--- src/rtl/cam_stream_pkg.sv ---
// cam_stream_pkg: shared types and constants for the camera stream transmitter.
//   - cam_state_e : frame-level FSM states
//   - PAT_*       : PATTERN_SEL codes
//   - BAR_COLOURS : RGB565 colour-bar palette, left to right
//   - CRC16-CCITT constants and byte-update helper (only with CAM_STREAM_CRC_EN)
package cam_stream_pkg;

  typedef enum logic [2:0] {
    StIdle,
    StVsync,
    StVback,
    StActive,
    StVfront
  } cam_state_e;

  localparam logic [1:0] PAT_BARS    = 2'd0;
  localparam logic [1:0] PAT_RAMP    = 2'd1;
  localparam logic [1:0] PAT_CHECKER = 2'd2;
  localparam logic [1:0] PAT_FCNT    = 2'd3;

  localparam logic [15:0] BAR_COLOURS [8] = '{
    16'hFFFF, 16'hFFE0, 16'h07FF, 16'h07E0, 16'hF81F, 16'hF800, 16'h001F, 16'h0000
  };

`ifdef CAM_STREAM_CRC_EN
  localparam logic [15:0] CRC_POLY = 16'h1021;
  localparam logic [15:0] CRC_INIT = 16'hFFFF;

  // MSB-first CRC-16-CCITT update over one byte.
  function automatic logic [15:0] crc16_ccitt_byte(input logic [15:0] crc, input logic [7:0] data);
    logic [15:0] c;
    logic        fb;
    c = crc;
    for (int i = 7; i >= 0; i--) begin
      fb = c[15] ^ data[i];
      c  = {c[14:0], 1'b0};
      if (fb) c = c ^ CRC_POLY;
    end
    return c;
  endfunction
`endif

endpackage

--- src/rtl/cam_stream_tx_if.sv ---
// cam_stream_tx_if: OV7670-style pixel stream (PCLK, VSYNC, HREF, 8-bit data).
//   master : driven by the transmitter
//   slave  : observed by a receiver / monitor
interface cam_stream_tx_if;
  logic       PCLK;
  logic       CamVsync;
  logic       CamHsync;
  logic [7:0] CamData;

  modport master (output PCLK, CamVsync, CamHsync, CamData);
  modport slave  (input  PCLK, CamVsync, CamHsync, CamData);
endinterface

--- src/rtl/cam_pattern_gen.sv ---
// cam_pattern_gen: combinational RGB565 test-pattern pixel.
//   x, y      : pixel coordinates within the active window
//   sel       : PAT_BARS / PAT_RAMP / PAT_CHECKER / PAT_FCNT
//   frame_cnt : frame count latched for the current frame
//   pix       : 16-bit RGB565 pixel
module cam_pattern_gen
  import cam_stream_pkg::*;
#(
  parameter int unsigned H_ACTIVE = 640
) (
  input  logic [15:0] x,
  input  logic [15:0] y,
  input  logic [1:0]  sel,
  input  logic [7:0]  frame_cnt,
  output logic [15:0] pix
);

  localparam int unsigned BAR_W = H_ACTIVE / 8;

  logic [15:0] bar;
  logic        unused_y;

  // Only y[4] matters (checker cell size 16).
  assign unused_y = ^{y[15:5], y[3:0]};

  always_comb begin
    bar = x / 16'(BAR_W);
    if (bar > 16'd7) bar = 16'd7;
    pix = '0;
    case (sel)
      PAT_BARS:    pix = BAR_COLOURS[bar[2:0]];
      PAT_RAMP:    pix = {x[7:3], x[7:2], x[7:3]};
      PAT_CHECKER: pix = (x[4] ^ y[4]) ? 16'hFFFF : 16'h0000;
      PAT_FCNT:    pix = {frame_cnt, frame_cnt};
      default:     pix = '0;
    endcase
  end

endmodule

--- src/rtl/cam_stream_tx.sv ---
// cam_stream_tx: OV7670-style camera stream transmitter driven by internal test patterns.
//   CLK, RST_N   : system clock, async active-low reset
//   EN           : stream frames continuously while high (sampled at frame boundaries)
//   PATTERN_SEL  : pattern code, latched at frame start
//   cam          : PCLK (= CLK/2), CamVsync, CamHsync (HREF), CamData (RGB565, high byte first)
//   FRAME_DONE   : one-CLK pulse after the last byte of the front porch
//   FRAME_CNT    : completed frames, wrapping
//   FRAME_CRC    : CRC-16-CCITT of the frame's active bytes (only with CAM_STREAM_CRC_EN)
// Stream outputs and counters move only on "tick" (the CLK edge where PCLK falls), so they
// are stable at PCLK rising edges.
module cam_stream_tx
  import cam_stream_pkg::*;
#(
  parameter int unsigned H_ACTIVE    = 640,
  parameter int unsigned H_BLANK     = 144,
  parameter int unsigned V_ACTIVE    = 480,
  parameter int unsigned VSYNC_LINES = 3,
  parameter int unsigned V_BACK      = 17,
  parameter int unsigned V_FRONT     = 10
) (
  input  logic                   CLK,
  input  logic                   RST_N,
  input  logic                   EN,
  input  logic [1:0]             PATTERN_SEL,
  cam_stream_tx_if.master        cam,
  output logic                   FRAME_DONE,
  output logic [7:0]             FRAME_CNT
`ifdef CAM_STREAM_CRC_EN
  ,
  output logic [15:0]            FRAME_CRC
`endif
);

  localparam int unsigned BX_TOTAL = 2 * (H_ACTIVE + H_BLANK);
  localparam int unsigned LY_TOTAL = VSYNC_LINES + V_BACK + V_ACTIVE + V_FRONT;
  localparam int unsigned BX_W     = $clog2(BX_TOTAL);
  localparam int unsigned LY_W     = $clog2(LY_TOTAL);
  localparam int unsigned Y0       = VSYNC_LINES + V_BACK;

  localparam logic [BX_W-1:0] BX_LAST        = BX_W'(BX_TOTAL - 1);
  localparam logic [BX_W-1:0] BX_HREF        = BX_W'(2 * H_ACTIVE);
  localparam logic [LY_W-1:0] LY_VSYNC_LAST  = LY_W'(VSYNC_LINES - 1);
  localparam logic [LY_W-1:0] LY_VBACK_LAST  = LY_W'(Y0 - 1);
  localparam logic [LY_W-1:0] LY_ACTIVE_LAST = LY_W'(Y0 + V_ACTIVE - 1);
  localparam logic [LY_W-1:0] LY_LAST        = LY_W'(LY_TOTAL - 1);

  cam_state_e      state_q, state_d;
  logic [BX_W-1:0] bx_q, bx_d;
  logic [LY_W-1:0] ly_q, ly_d;
  logic [1:0]      sel_q, sel_d;
  logic            pclk_q;
  logic            vsync_q, href_q, href_d;
  logic [7:0]      data_q, data_d;
  logic            frame_done_q;
  logic [7:0]      frame_cnt_q;
  logic [15:0]     pix_x, pix_y, pix;
  logic            tick, line_end, frame_end;

  assign tick      = pclk_q;
  assign line_end  = (bx_q == BX_LAST);
  assign frame_end = tick && (state_q == StVfront) && line_end && (ly_q == LY_LAST);

  always_comb begin
    state_d = state_q;
    bx_d    = bx_q;
    ly_d    = ly_q;
    sel_d   = sel_q;
    if (tick) begin
      if (state_q != StIdle) begin
        if (line_end) begin
          bx_d = '0;
          ly_d = (ly_q == LY_LAST) ? '0 : ly_q + 1'b1;
        end else begin
          bx_d = bx_q + 1'b1;
        end
      end
      case (state_q)
        StIdle: begin
          if (EN) begin
            state_d = StVsync;
            sel_d   = PATTERN_SEL;
          end
        end
        StVsync:  if (line_end && ly_q == LY_VSYNC_LAST) state_d = StVback;
        StVback:  if (line_end && ly_q == LY_VBACK_LAST) state_d = StActive;
        StActive: if (line_end && ly_q == LY_ACTIVE_LAST) state_d = StVfront;
        StVfront: begin
          if (frame_end) begin
            if (EN) begin
              state_d = StVsync;
              sel_d   = PATTERN_SEL;
            end else begin
              state_d = StIdle;
            end
          end
        end
        default: state_d = StIdle;
      endcase
    end
  end

  // Outputs are registered from the next position so they line up with the counters.
  assign pix_x = 16'(bx_d >> 1);
  assign pix_y = 16'(ly_d) - 16'(Y0);

  cam_pattern_gen #(
    .H_ACTIVE (H_ACTIVE)
  ) u_pattern (
    .x         (pix_x),
    .y         (pix_y),
    .sel       (sel_d),
    .frame_cnt (frame_cnt_q),
    .pix       (pix)
  );

  always_comb begin
    href_d = (state_d == StActive) && (bx_d < BX_HREF);
    data_d = '0;
    if (href_d) data_d = bx_d[0] ? pix[7:0] : pix[15:8];
  end

  always_ff @(posedge CLK or negedge RST_N) begin
    if (!RST_N) begin
      state_q      <= StIdle;
      bx_q         <= '0;
      ly_q         <= '0;
      sel_q        <= '0;
      pclk_q       <= 1'b0;
      vsync_q      <= 1'b0;
      href_q       <= 1'b0;
      data_q       <= '0;
      frame_done_q <= 1'b0;
      frame_cnt_q  <= '0;
    end else begin
      pclk_q       <= ~pclk_q;
      frame_done_q <= frame_end;
      if (tick) begin
        state_q <= state_d;
        bx_q    <= bx_d;
        ly_q    <= ly_d;
        sel_q   <= sel_d;
        vsync_q <= (state_d == StVsync);
        href_q  <= href_d;
        data_q  <= data_d;
        if (frame_end) frame_cnt_q <= frame_cnt_q + 1'b1;
      end
    end
  end

`ifdef CAM_STREAM_CRC_EN
  logic [15:0] crc_q, frame_crc_q;

  always_ff @(posedge CLK or negedge RST_N) begin
    if (!RST_N) begin
      crc_q       <= CRC_INIT;
      frame_crc_q <= CRC_INIT;
    end else if (tick) begin
      if (frame_end) begin
        frame_crc_q <= crc_q;
        crc_q       <= CRC_INIT;
      end else if (href_d) begin
        crc_q <= crc16_ccitt_byte(crc_q, data_d);
      end
    end
  end

  assign FRAME_CRC = frame_crc_q;
`endif

  assign cam.PCLK     = pclk_q;
  assign cam.CamVsync = vsync_q;
  assign cam.CamHsync = href_q;
  assign cam.CamData  = data_q;
  assign FRAME_DONE   = frame_done_q;
  assign FRAME_CNT    = frame_cnt_q;

endmodule

--- src/flat_wrapper.sv ---
// flat-port wrapper written by rule: the top's interface ports become plain ports
module cam_stream_tx_flat import cam_stream_pkg::*;
#(
  parameter int unsigned H_ACTIVE    = 640,
  parameter int unsigned H_BLANK     = 144,
  parameter int unsigned V_ACTIVE    = 480,
  parameter int unsigned VSYNC_LINES = 3,
  parameter int unsigned V_BACK      = 17,
  parameter int unsigned V_FRONT     = 10
)
  (CLK, RST_N, EN, PATTERN_SEL, FRAME_DONE, FRAME_CNT, cam_PCLK, cam_CamVsync, cam_CamHsync, cam_CamData);
  cam_stream_tx_if cam_i ();
  input  logic CLK;
  input  logic RST_N;
  input  logic EN;
  input  logic [1:0] PATTERN_SEL;
  output logic FRAME_DONE;
  output logic [7:0] FRAME_CNT;
  output wire logic [$bits(cam_i.PCLK)-1:0] cam_PCLK;
  output wire logic [$bits(cam_i.CamVsync)-1:0] cam_CamVsync;
  output wire logic [$bits(cam_i.CamHsync)-1:0] cam_CamHsync;
  output wire logic [$bits(cam_i.CamData)-1:0] cam_CamData;
  assign cam_PCLK = cam_i.PCLK;
  assign cam_CamVsync = cam_i.CamVsync;
  assign cam_CamHsync = cam_i.CamHsync;
  assign cam_CamData = cam_i.CamData;
  cam_stream_tx #(.H_ACTIVE(H_ACTIVE), .H_BLANK(H_BLANK), .V_ACTIVE(V_ACTIVE), .VSYNC_LINES(VSYNC_LINES), .V_BACK(V_BACK), .V_FRONT(V_FRONT)) u_core (.CLK(CLK), .RST_N(RST_N), .EN(EN), .PATTERN_SEL(PATTERN_SEL), .cam(cam_i), .FRAME_DONE(FRAME_DONE), .FRAME_CNT(FRAME_CNT));
endmodule
--- config.mk ---
export PLATFORM = ihp-sg13g2
export DESIGN_NAME = cam_stream_tx_flat
export DESIGN_NICKNAME = d
export VERILOG_FILES = /design/src/rtl/cam_stream_pkg.sv /design/src/rtl/cam_stream_tx_if.sv /design/src/rtl/cam_pattern_gen.sv /design/src/rtl/cam_stream_tx.sv /design/src/flat_wrapper.sv
export SDC_FILE = /design/constraint.sdc
export NUM_CORES = 1
export LEC_CHECK = 0
export ABC_AREA = 1
export BUFFER_PORTS_ARGS = -buffer_cell sg13g2_buf_2
export CORE_ASPECT_RATIO = 0.7
export CORE_MARGIN = 22
export CORE_UTILIZATION = 40
export DETAILED_ROUTE_END_ITERATION = 12
export GPL_TIMING_DRIVEN = 0
export SKIP_LAST_GASP = 1
export SLEW_MARGIN = 20
export SYNTH_ARGS = -nofsm -noshare
export SYNTH_HDL_FRONTEND = slang
export SYNTH_SLANG_ARGS = --single-unit
--- constraint.sdc ---
create_clock -name CLK -period 2.6 [get_ports CLK]
set_clock_uncertainty 0.05 [all_clocks]
set_input_delay 0.52 -clock CLK [delete_from_list [all_inputs] [get_ports CLK]]
set_output_delay 0.52 -clock CLK [all_outputs]
set_load 0.005 [all_outputs]
Yosys cells after proc, flatten, opt, wreduce, memory -nomap -nowiden
Memories as Yosys holds them, arrays and structs flattened. Index checks and enable logic that the tools add are counted.

Magnitude comparators: 3. Reductions and logical operators: 11. Mux-type cells: 26. Div/mod/pow operators: 1. Eq/ne operators: 14. Bitwise gates (word level): 3. Add/sub/neg operators: 4.

Operator list (number): one-hot mux 16 bit (4 select lines) (1); 2-to-1 mux 16 bit (3); 2-to-1 mux 9 bit (4); 2-to-1 mux 11 bit (3); 2-to-1 mux 3 bit (7); equality test 9 bit (second input constant) (2); divider 10 x 7 -> 16 bit (second input constant) (1); > comparator 16 x 3 -> 1 bit (second input constant) (1); 2-to-1 mux 8 bit (2); one-hot mux 3 bit (5 select lines) (1); adder 11 x 1 -> 11 bit (second input constant) (1); equality test 11 bit (second input constant) (1); less-than comparator 11 bit (second input constant) (1); adder 9 x 1 -> 9 bit (second input constant) (1); equality test 3 x 2 -> 1 bit (second input constant) (3); equality test 9 x 2 -> 1 bit (second input constant) (1); equality test 9 x 5 -> 1 bit (second input constant) (1); adder 8 x 1 -> 8 bit (second input constant) (1); logical AND 1 bit (7); equality test 3 x 1 -> 1 bit (second input constant) (2); 2-to-1 mux 2 bit (3); subtractor 5 bit (second input constant) (1); equality test 2 bit (second input constant) (2); greater-or-equal comparator 4 bit (second input constant) (1); 11 further kinds (11).

Memory bits (read-only): 128. Output and inout port bits: 20. Register bits: 45. Memories kept: 1. Word-level logic and storage cells: 73.

Memory list: (no name shown) (words 8, width 16, rd ports 1, clocked after Yosys merged registers in 0, wr ports 0, RTL line cam_pattern_gen.sv:31) `PAT_BARS: pix = BAR_COLOURS[bar[2:0]];`.

Depth between registers and ports, before layout
Gate-level depths: netlist (run 1).

Word-level depth: 14. Depth in mapped cells: 23. Mapped depth without buffers: 23.

Hierarchy
Synthesis (run 1) repeated with hierarchy kept, for this count alone.

Cell total of the unflattened synthesis: 475. Area, all modules: 5991.0 µm².

By module, submodules not included: cam_stream_tx (cells an instance 312, area an instance 4584.9 µm², sequential area each 2204.5 µm², instances 1); cam_pattern_gen (cells an instance 163, area an instance 1406.1 µm², sequential area each 0.0 µm², instances 1).

Worst setup path before layout (run 1)
No wires, ideal clock.

Kind: register to register. Start point: reg u_core.state_q[2]. End point: reg u_core.data_q[1] (netlist: u_core.cam.CamData[1]). Arrival: 1647 ps. Clock period less this slack: 1816 ps. Setup slack: 784 ps. Stages on the path, launching flop included: 23. Setup time: 119 ps. Cells stage by stage: dfrbpq_1 > inv_8 > nand2_2 > nand2_2 > nor2_2 > nand3_1 > nand2_1 > nor2b_2 > nand2_2 > nor2_1 > nor2_2 > nand2_2 > nand2b_2 > nand2_2 > nand2_1 > nand2_1 > nand2_2 > nand2_2 > nand3_1 > nand2_1 > nand2_1 > nand2_1 > nand2_2.

Word-level cells in the longest chain between the ends: 13.

Ends and longest elaborated chain: start, declared (RTL line cam_stream_tx.sv:47) `cam_state_e state_q, state_d;`; start signal, assigned (RTL line cam_stream_tx.sv:124) `state_q <= StIdle;`; start signal, assigned (RTL line cam_stream_tx.sv:138) `state_q <= state_d;`; nonzero test 3 bit (RTL line cam_stream_tx.sv:69) `if (state_q != StIdle) begin`; 2-to-1 mux 11 bit (RTL line cam_stream_tx.sv:69); 2-to-1 mux 11 bit (RTL line cam_stream_tx.sv:68) `if (tick) begin`; divider 10 x 7 -> 16 bit (RTL line cam_pattern_gen.sv:27) `bar = x / 16'(BAR_W);`; > comparator 16 x 3 -> 1 bit (RTL line cam_pattern_gen.sv:28) `if (bar > 16'd7) bar = 16'd7;`; 2-to-1 mux 3 bit (RTL line cam_pattern_gen.sv:28); inverter 3 -> 4 bit (implied by the code) (RTL line cam_pattern_gen.sv:31); memory read (8 x 16 bit); 2-to-1 mux 16 bit (implied by the code) (2 in series) (RTL line cam_pattern_gen.sv:31); one-hot mux 16 bit (4 select lines) (RTL line cam_pattern_gen.sv:30) `case (sel)`; 2-to-1 mux 8 bit (RTL line cam_stream_tx.sv:119) `if (href_d) data_d = bx_d[0] ? pix[7:0] : pix[15:8];`; 2-to-1 mux 8 bit * (RTL line cam_stream_tx.sv:119); end signal, assigned (RTL line cam_stream_tx.sv:144) `data_q <= data_d;`; end, declared (RTL line cam_stream_tx.sv:53) `logic [7:0] data_q, data_d;`.

Mark *: on every way between the ends. The rest lies on a longest branch, timed or not. The select of a mux whose other input is x is not followed. A chain may end at the register's enable or synchronous reset.

Worst setup path after layout (run 1)
Same ends and word-level chain as after synthesis.

==> reports/results.tsv, run 1 <==
metric	value	unit
Mapped Area	4820	um2
Metal4 routed WL	110	um
R2R Path Start	u_core.state_q[2]	
Clock Tree Root	buf_4	
Final Routed Wirelength	8320	um
GRT overflow	0	
post-synthesis sequential area ratio	0.457	
# hold bufs at CTS	0	
Chip Height	136	um
Most Frequent Cell on Critical Path	nand2_2	
vias per inst	5.88	
Critical Path AT	2.24	ns
first-pass GRT wire length	13600	um
stages on the worst setup path	18	
Final Power	1220	uW
Port-buffer cells	24	
WL Metal2	3820	um
Peak VDD IR	2930	uV
fmax	459	MHz
Area after DPL	5100	um2
post-synth net total	350	
tap cells	0	
Tmin final	2.18	ns
worst setup path end	u_core.cam.CamData[1]	
initial antenna violation count	0	
number of placed I/O pins	25	
Routed Antenna Nets	0	
YS warnings	1	
CTS tree	done	
Buf+Inv Stages, Crit Path	1	
CP peak stage delay	0.27	ns
unrepaired setup endpoints after global routing	false	
crit start category	register	
Worst-path clk slew	0.04	ns
Slowest cell on crit path	dfrbpq_1	
Final Net Count	394	
Setup Buffers After CTS	0	
Critical Path Fanout Max	7	
GPL Wtd Cong	0.499	
first-pass detailed-route iteration total	4	
fill count	752	
Worst-Skew Late Latency	0.23	ns
P&R area growth vs syn	8.92	%
relative slew slack	0.857	
drt initial violations	89	
WS Path Type	reg2reg	
Primary FF master, synth	dfrbpq_1	
Worst Tran Pin Value	0.360	ns
clock sinks	45	
pin count of the biggest net entering global routing	9	
pwr/cell area	232	nW/um2
Avg Cell Area, Syn	14.0	um2
Clock Tree Buf Depth	2	
CP cell instances	inv_8 > nand2_2 > nand2_2 > nor2_2 > nand3_1 > nand2_2 > nand3_1 > nor2_2 > a21oi_1 > a22oi_1 > nand2b_1 > a21oi_2 > nand2_2 > nand3_1 > nand2_1 > nand2_1 > nand2_1 > nand2_2	
Setup-failing EPs final	0	
Slew Limit Fails	0	
period utilization	0.839	
Final Hold Vio Count	0	
WL/cell	21.3	um
most common cell after layout, fill and taps aside	nand2_1	
DRC errors left	0	
most frequent cells in the layout	nand2_1 (66), inv_1 (55), dfrbpq_1 (45), a21oi_1 (29), buf_2 (24)	
vias in the first global route	2426	
Rows	24	
max_cap viols	0	
vias post-DR	2292	
Worst setup EP type	register	
Post-DP HPWL	6740	um
synthesized flop and latch total	45	
H-Tree Depth	3	
post-CTS sizing	0	
CTS Buf Count	9	
Worst Hold Class	reg2reg	
Total GRT Usage	0.0506	
DIE WIDTH	175	um
Worst EP required	2.66	ns
total negative slack	0	ns
synth unique cells	29	
worst r2r dst	u_core.cam.CamData[1]	
Setup crit start	u_core.state_q[2]	
reg2reg setup slack	0.42	ns
die footprint	23800	um2
Worst R2R Path Depth	18	
core area	11900	um2
pins over their fanout limit	0	
share of cells above drive strength 1	0.192	
status	finished clean	
Largest delay share family, worst path	simple AND/OR/NAND/NOR gates	
Metal3 routed WL	4390	um
Antenna diodes	0	
Initial Util	0.405	
Finished Cell Area	5250	um2
Post-Syn Instances	345	
P_leak	0.432	uW
-- state kept, by name, summed over array words and instances, names as in the netlist --
name                 count
u_core.cam.CamData       8
u_core.cam.PCLK          1
u_core.sel_q             2
u_core.FRAME_CNT         8
u_core.bx_q             11
u_core.ly_q              9
u_core.FRAME_DONE        1
u_core.cam.CamVsync      1
u_core.state_q           3
u_core.cam.CamHsync      1
-- area by class of cell --
type,instances,area [um2],share of cell area
repair buffers,33,283,0.0539
inverters,55,316,0.0601
multi-input cells,243,2260,0.431
clock inverters,3,16.3,0.00311
plain buffers,2,38.1,0.00726
clock buffers,9,131,0.0249
flip-flops and latches,45,2200,0.420
-- stage by stage --
step	utilization	hold slack (ns)	std cells	setup WS [ns]
floorplan	-	0.225	345	0.784
finish	0.442	0.242	390	0.420
global route	0.442	0.257	390	0.170
CTS	0.442	0.246	390	0.387
detailed placement	0.429	0.234	378	0.406
global placement	0.424	0.231	369	0.467
-- layer usage --
metal | track usage | vias to the layer above | share of wire
Metal1 | - | 1229 | -
Metal2 | 0.106 | 1028 | 0.46
Metal3 | 0.0971 | 35 | 0.53
Metal4 | 0 | 0 | 0.013
Metal5 | 0 | - | 0
-- Yosys cell counts (2+ instances only) --
library cell | n | area share
xor2_1 | 2 | 0.0060
dfrbpq_1 | 45 | 0.46
nand3_1 | 22 | 0.041
a22oi_1 | 3 | 0.0068
nand2b_2 | 2 | 0.0060
nand2_2 | 20 | 0.045
xnor2_1 | 11 | 0.033
a21oi_1 | 29 | 0.055
o21ai_1 | 8 | 0.015
nor2b_1 | 6 | 0.011
inv_2 | 2 | 0.0030
nor2b_2 | 2 | 0.0053
nand3b_1 | 2 | 0.0053
nand2_1 | 66 | 0.099
nor2_1 | 23 | 0.035
nand4_1 | 5 | 0.011
nand2b_1 | 7 | 0.013
inv_1 | 52 | 0.059
nor3_1 | 15 | 0.028
a221oi_1 | 3 | 0.0090
nor3_2 | 3 | 0.010
nor2_2 | 9 | 0.020
a21o_1 | 2 | 0.0053
-- cell families after synthesis --
logic type	after synthesis	share of synthesized area
simple gates	184	0.336
compound gates	46	0.0937
buf+inv	57	0.0734
xor+xnor	13	0.0392
flops	45	0.457
-- how the worst min path moves through the flow --
stage	start	to	slack [ns]	cells after the start
after floorplan	u_core.ly_q[6]	u_core.ly_q[6]	0.22	2
after global placement	u_core.cam.CamVsync	u_core.cam.CamVsync	0.23	2
after detailed placement	u_core.cam.CamVsync	u_core.cam.CamVsync	0.23	2
after CTS	u_core.cam.CamVsync	u_core.cam.CamVsync	0.25	2
after global routing	u_core.cam.CamVsync	u_core.cam.CamVsync	0.26	2
final	u_core.cam.CamVsync	u_core.cam.CamVsync	0.24	2
-- where the power goes --
| part | switching [uW] | internal [uW] |
|---|---|---|
| Combinational | 11.6 | 3.38 |
| Clock | 154 | 131 |
| Sequential | 0 | 918 |
| Total | 165 | 1050 |
-- worst register-to-register path: cells and delay by family (launching register included) --
| family | cells | stage delay [ns] |
|---|---|---|
| compound gates | 3 | 0.37 |
| buf+inv | 1 | 0.05 |
| simple gates | 14 | 1.32 |
| flops | 1 | 0.27 |
Power figures use the tool's default switching activity.
==> run 2: changes to the inputs <==
clock period = 1.8 ns   (was 2.6 ns; I/O delays follow)
==> run 2 against run 1 <==
Compared with the run above:
- the flow now finishes with violations (negative setup slack)
- sequential cell count unchanged
- critical path depth up 2
- first-iteration DRC count increased by 22%
- power up 46%
- largest power group unchanged
- utilization rose by 8.2 points
- design area increased by 19%
- combinational power grew 46%
- critical path type unchanged
- non-clock buffer count grew 87
==> reports/results.tsv, run 2 (synthesis gave the netlist of run 1 again) <==
metric	value	unit
status	complete, but fails checks	
failing checks	negative setup slack	
share of cells above drive strength 1	0.354	
cell count after placement	378	
Post-DP HPWL	6880	um
Worst setup EP type	register	
WL/cell	21.4	um
first-pass GRT wire length	15600	um
Setup crit start	u_core.state_q[1]	
first-pass detailed-route iteration total	4	
pwr/cell area	285	nW/um2
fill count	692	
most common cell after layout, fill and taps aside	buf_1	
# hold bufs at CTS	0	
Worst Hold Class	reg2reg	
P_leak	0.388	uW
Worst EP required	1.88	ns
relative slew slack	0.886	
most frequent cells in the layout	buf_1 (83), nand2_2 (50), inv_1 (41), nand2_1 (36), buf_2 (32)	
switching part of the total	0.143	
clock sinks	45	
vias post-DR	2656	
max reg flops	11	
core area	11900	um2
Worst-path clk slew	0.05	ns
Initial Util	0.405	
Peak VDD IR	2900	uV
H-Tree Depth	3	
period utilization	1.11	
Core Util, Final	0.524	
vias in the first global route	2685	
Most Frequent Cell on Critical Path	nand2_2	
Worst-Skew Late Latency	0.24	ns
Chip Height	136	um
total negative slack	-1.51	ns
Setup-failing EPs final	9	
Final Net Count	481	
unrepaired setup endpoints after global routing	true	
GRT overflow	0	
WS Path Type	reg2reg	
Rows	24	
Critical Path AT	2.07	ns
CTS tree	done	
P&R area growth vs syn	29.2	%
Final Routed Wirelength	10200	um
Routed Antenna Nets	0	
cell-internal power	1520	uW
P_sw	253	uW
vias per inst	5.57	
Clock Tree Root	buf_4	
number of placed I/O pins	25	
Port-buffer cells	24	
final worst slack	-0.198	ns
fmax	500	MHz
Clock Tree Buf Depth	2	
Antenna diodes	0	
Worst Tran Pin Value	0.286	ns
drt initial violations	109	
non-filler cells, final	477	
max_cap viols	0	
Reg power frac	0.748	
Fin Hold WS	0.241	ns
tap cells	0	
Slew Limit Fails	0	
pins over their fanout limit	0	
CP cell instances	nor2_2 > nand2_2 > nand2_2 > nor2_2 > buf_2 > buf_8 > nand2b_2 > nand3_1 > nor2b_2 > buf_2 > inv_2 > o21ai_1 > nand2_2 > nand2b_2 > nand2_2 > nand3_1 > nand2_2 > o21ai_1 > a21oi_2 > nand2b_1	
HP Start	u_core.cam.CamVsync	
CP peak stage delay	0.20	ns
largest registers	u_core.bx_q: 11 flops, u_core.ly_q: 9 flops	
GPL Wtd Cong	0.496	
Final Power	1780	uW
Final Hold Vio Count	0	
Largest Register	u_core.bx_q	
pin count of the biggest net entering global routing	9	
CTS Buf Count	9	
die footprint	23800	um2
DRC errors left	0	
clock power share	0.240	
R2R Path Start	u_core.state_q[1]	
Slowest cell on crit path	dfrbpq_2	
Tmin final	2.00	ns
Comb pwr share	0.012	
initial antenna violation count	0	
DIE WIDTH	175	um
crit start category	register	
Critical Path Fanout Max	4	
Total GRT Usage	0.0571	
run 2: changes by cell type in the layout (fill, tap and decap cells not counted), sizes merged:
cell / delta
buf: +87
run 2: per-layer routing:
layer / GRT usage / wire length, um
Metal4: 0 / 329
Metal5: 0 / 0
Metal2: 0.132 / 5150
Metal3: 0.101 / 4710
run 2: timing repair:
item | in CTS | in global routing
resized for setup | 45 | 48
setup buffers | 51 | 37
pin swaps | 23 | 44
setup endpoints to repair | 12 | 13
run 2: worst max-delay path, delay by kind of cell, from the launching register on:
kind	cells	cell delay, ns
buffers and inverters	4	0.29
flip-flops	1	0.20
AO/OA/AOI/OAI	3	0.38
AND/OR/NAND/NOR	13	0.96
run 2: area by class of cell:
| class | instances | area, um2 | share of cell area |
|---|---|---|---|
| plain buffers | 2 | 38.1 | 0.00612 |
| clock inverters | 3 | 16.3 | 0.00262 |
| multi-input cells | 243 | 2460 | 0.395 |
| clock buffers | 9 | 131 | 0.0210 |
| flip-flops and latches | 45 | 2240 | 0.359 |
| repair buffers | 120 | 1000 | 0.161 |
| inverters | 55 | 341 | 0.0548 |
run 2: through the flow:
stage | worst slack (ns) | area, um2
global route | -0.336 | 6230
global placement | -0.322 | 5040
CTS | -0.158 | 5790
floorplan | 0.00507 | 4820
finish | -0.198 | 6230
detailed placement | -0.341 | 5100
run 2: power groups by stage:
stage	sequential, uW	clock [uW]	combinational, uW
floorplan	1340	0	0.816
global placement	1340	0	17.4
detailed placement	1340	0	22.0
CTS	1330	437	22.3
global route	1330	468	23.7
finish	1330	425	21.9
run 2: worst paths after layout:
check	end	slack, ns	cells past startpoint
setup / recovery	u_core.cam.CamData[7]	-0.20	20
hold / removal	u_core.cam.CamVsync	0.24	2
setup reg to reg	u_core.cam.CamData[7]	-0.20	20
hold reg to reg	u_core.cam.CamVsync	0.24	2
max in group asynchronous	u_core.ly_q[3]	0.89	3
min in group asynchronous	u_core.state_q[1]	0.47	2
==> run 3: changes to the inputs <==
PLACE_DENSITY_LB_ADDON = 0.25   (was default)
==> run 3 against run 2 <==
Compared with the run above:
- the flow still finishes with violations (negative setup slack)
- utilization decreased by 1.8 points
- largest cell class unchanged
- via count is 2.9% lower
- power down 0.54%
- non-clock buffer count decreased by 16
- critical endpoint is now u_core.ly_q[5]
- wire length fell by 3.5%
- worst setup slack better by 0.021 ns
==> reports/results.tsv, run 3 (synthesis gave the netlist of run 1 again) <==
metric	value	unit
status	complete, but fails checks	
failing checks	negative setup slack	
Worst-Skew Late Latency	0.23	ns
unrepaired setup endpoints after global routing	true	
Initial Util	0.405	
DP Worst Slack	-0.352	ns
area occupied by multi-input gates	2410	um2
global-route layer with the greatest usage	Metal2	
Slowest cell on crit path	dfrbpq_2	
relative slew slack	0.882	
cell-internal power	1520	uW
worst r2r dst	u_core.ly_q[5]	
total negative slack	-1.47	ns
first-pass detailed-route iteration total	4	
max reg flops	11	
Routed Antenna Nets	0	
Post-DP HPWL	6820	um
stages on the worst setup path	22	
vias per inst	5.59	
core area	11900	um2
clock sinks	45	
Slew Limit Fails	0	
P_leak	0.393	uW
Most Frequent Cell on Critical Path	buf_1	
Largest delay share family, worst path	buffers and inverters	
number of placed I/O pins	25	
Tmin final	1.98	ns
Peak VDD IR	5300	uV
Final Hold Vio Count	0	
Core Util, Final	0.506	
Reg power frac	0.752	
Critical Path Fanout Max	3	
pins over their fanout limit	0	
period utilization	1.10	
CTS tree	done	
tap cells	0	
# hold bufs at CTS	0	
fmax	506	MHz
area occupied by registers	2230	um2
Final Net Count	465	
first-pass GRT wire length	15400	um
worst setup path end	u_core.ly_q[5]	
pin count of the biggest net entering global routing	9	
WL/cell	21.3	um
fill count	729	
share of cells above drive strength 1	0.308	
Setup crit start	u_core.bx_q[1]	
Total GRT Usage	0.0569	
H-Tree Depth	3	
P_sw	244	uW
reg2reg setup slack	-0.18	ns
CP cell instances	nand2_2 > nor2b_2 > nand2_2 > buf_1 > nor2_2 > nand3_1 > nor2_2 > inv_2 > nor2_2 > inv_2 > nor2_2 > buf_1 > buf_1 > buf_1 > buf_1 > buf_1 > buf_1 > buf_1 > buf_1 > buf_1 > inv_1 > a221oi_1	
CTS Buf Count	9	
Chip Height	136	um
Final Routed Wirelength	9830	um
initial antenna violation count	0	
clock power share	0.236	
Area after DPL	5100	um2
R2R Path Start	u_core.bx_q[1]	
vias in the first global route	2624	
Worst EP required	1.85	ns
Critical Path AT	2.02	ns
DIE WIDTH	175	um
pwr/cell area	294	nW/um2
GR Util Metal2	0.139	
CP peak stage delay	0.20	ns
max_cap viols	0	
P&R area growth vs syn	24.8	%
final worst slack	-0.178	ns
Port-buffer cells	24	
Worst R2R Path Depth	22	
Fin Hold WS	0.249	ns
vias post-DR	2579	
largest registers	u_core.bx_q: 11 flops, u_core.ly_q: 9 flops	
Antenna diodes	0	
Worst setup EP type	register	
Rows	24	
Metal4 global-route usage	0	
most common cell after layout, fill and taps aside	buf_1	
most frequent cells in the layout	buf_1 (72), inv_1 (47), nand2_1 (45), nand2_2 (41), dfrbpq_1 (30)	
Buf+Inv Stages, Crit Path	13	
global-route track usage on Metal3	0.0950	
Comb pwr share	0.012	
switching part of the total	0.138	
die footprint	23800	um2
Worst Hold Class	reg2reg	
GPL Wtd Cong	0.490	
Clock Tree Buf Depth	2	
Setup-failing EPs final	11	
Clock Tree Root	buf_4	
Worst Tran Pin Value	0.295	ns
crit start category	register	
WS Path Type	reg2reg	
GRT overflow	0	
Finished Cell Area	6010	um2
drt initial violations	118	
DRC errors left	0	
Worst-path clk slew	0.05	ns
Largest Register	u_core.bx_q	
## run 3: cell count changes in the layout (fill, tap and decap cells not counted), moves of 4 or more
cell,before,now
buf_2,32,28
nand2_1,36,45
nand2_2,50,41
inv_2,16,9
inv_1,41,47
buf_1,83,72
## run 3: per-layer routing
metal	routed length, um	share of wire	up-vias
Metal3	4600	0.47	48
Metal1	-	-	1371
Metal2	5030	0.51	1158
Metal4	198	0.020	2
Metal5	4	0.00041	-
## run 3: worst min-delay path by stage
stage,startpoint,endpoint,depth (start not counted)
2_1_floorplan,u_core.ly_q[6],u_core.ly_q[6],2
3_3_place_gp,u_core.cam.CamVsync,u_core.cam.CamVsync,2
3_5_place_dp,u_core.cam.CamVsync,u_core.cam.CamVsync,2
4_1_cts,u_core.cam.CamVsync,u_core.cam.CamVsync,2
5_1_grt,u_core.cam.CamVsync,u_core.cam.CamVsync,2
6_report,u_core.cam.CamVsync,u_core.cam.CamVsync,2
## run 3: tightest hold or removal path, cell delays in order (launching register included)
cell and delay [ns]:
dfrbpq_1 0.18, inv_1 0.04, o21ai_1 0.05
## run 3: layout make-up
class,instances,area share
inverters,55,0.0555
plain buffers,2,0.00634
clock buffers,9,0.0217
multi-input cells,243,0.401
repair buffers,104,0.142
clock inverters,3,0.00272
flip-flops and latches,45,0.371
## run 3: what timing repair did
action | in CTS | in global routing
pin swaps | 28 | 23
gates cloned | 0 | 0
setup buffers | 61 | 10
gates resized for setup | 48 | 16
endpoints found under the setup margin | 13 | 13
## run 3: power groups by stage
stage	Combinational (uW)	Sequential, uW	Clock [uW]
floorplan	0.816	1340	0
global placement	17.5	1340	0
detailed placement	21.6	1340	0
CTS	21.9	1330	430
global route	23.6	1320	463
finish	21.2	1330	417
## run 3: through the flow
step	total power, uW	std cells
after global routing	1810	461
final	1770	461
after CTS	1780	451
after detailed placement	1360	378
after global placement	1360	369
after floorplan	1340	345
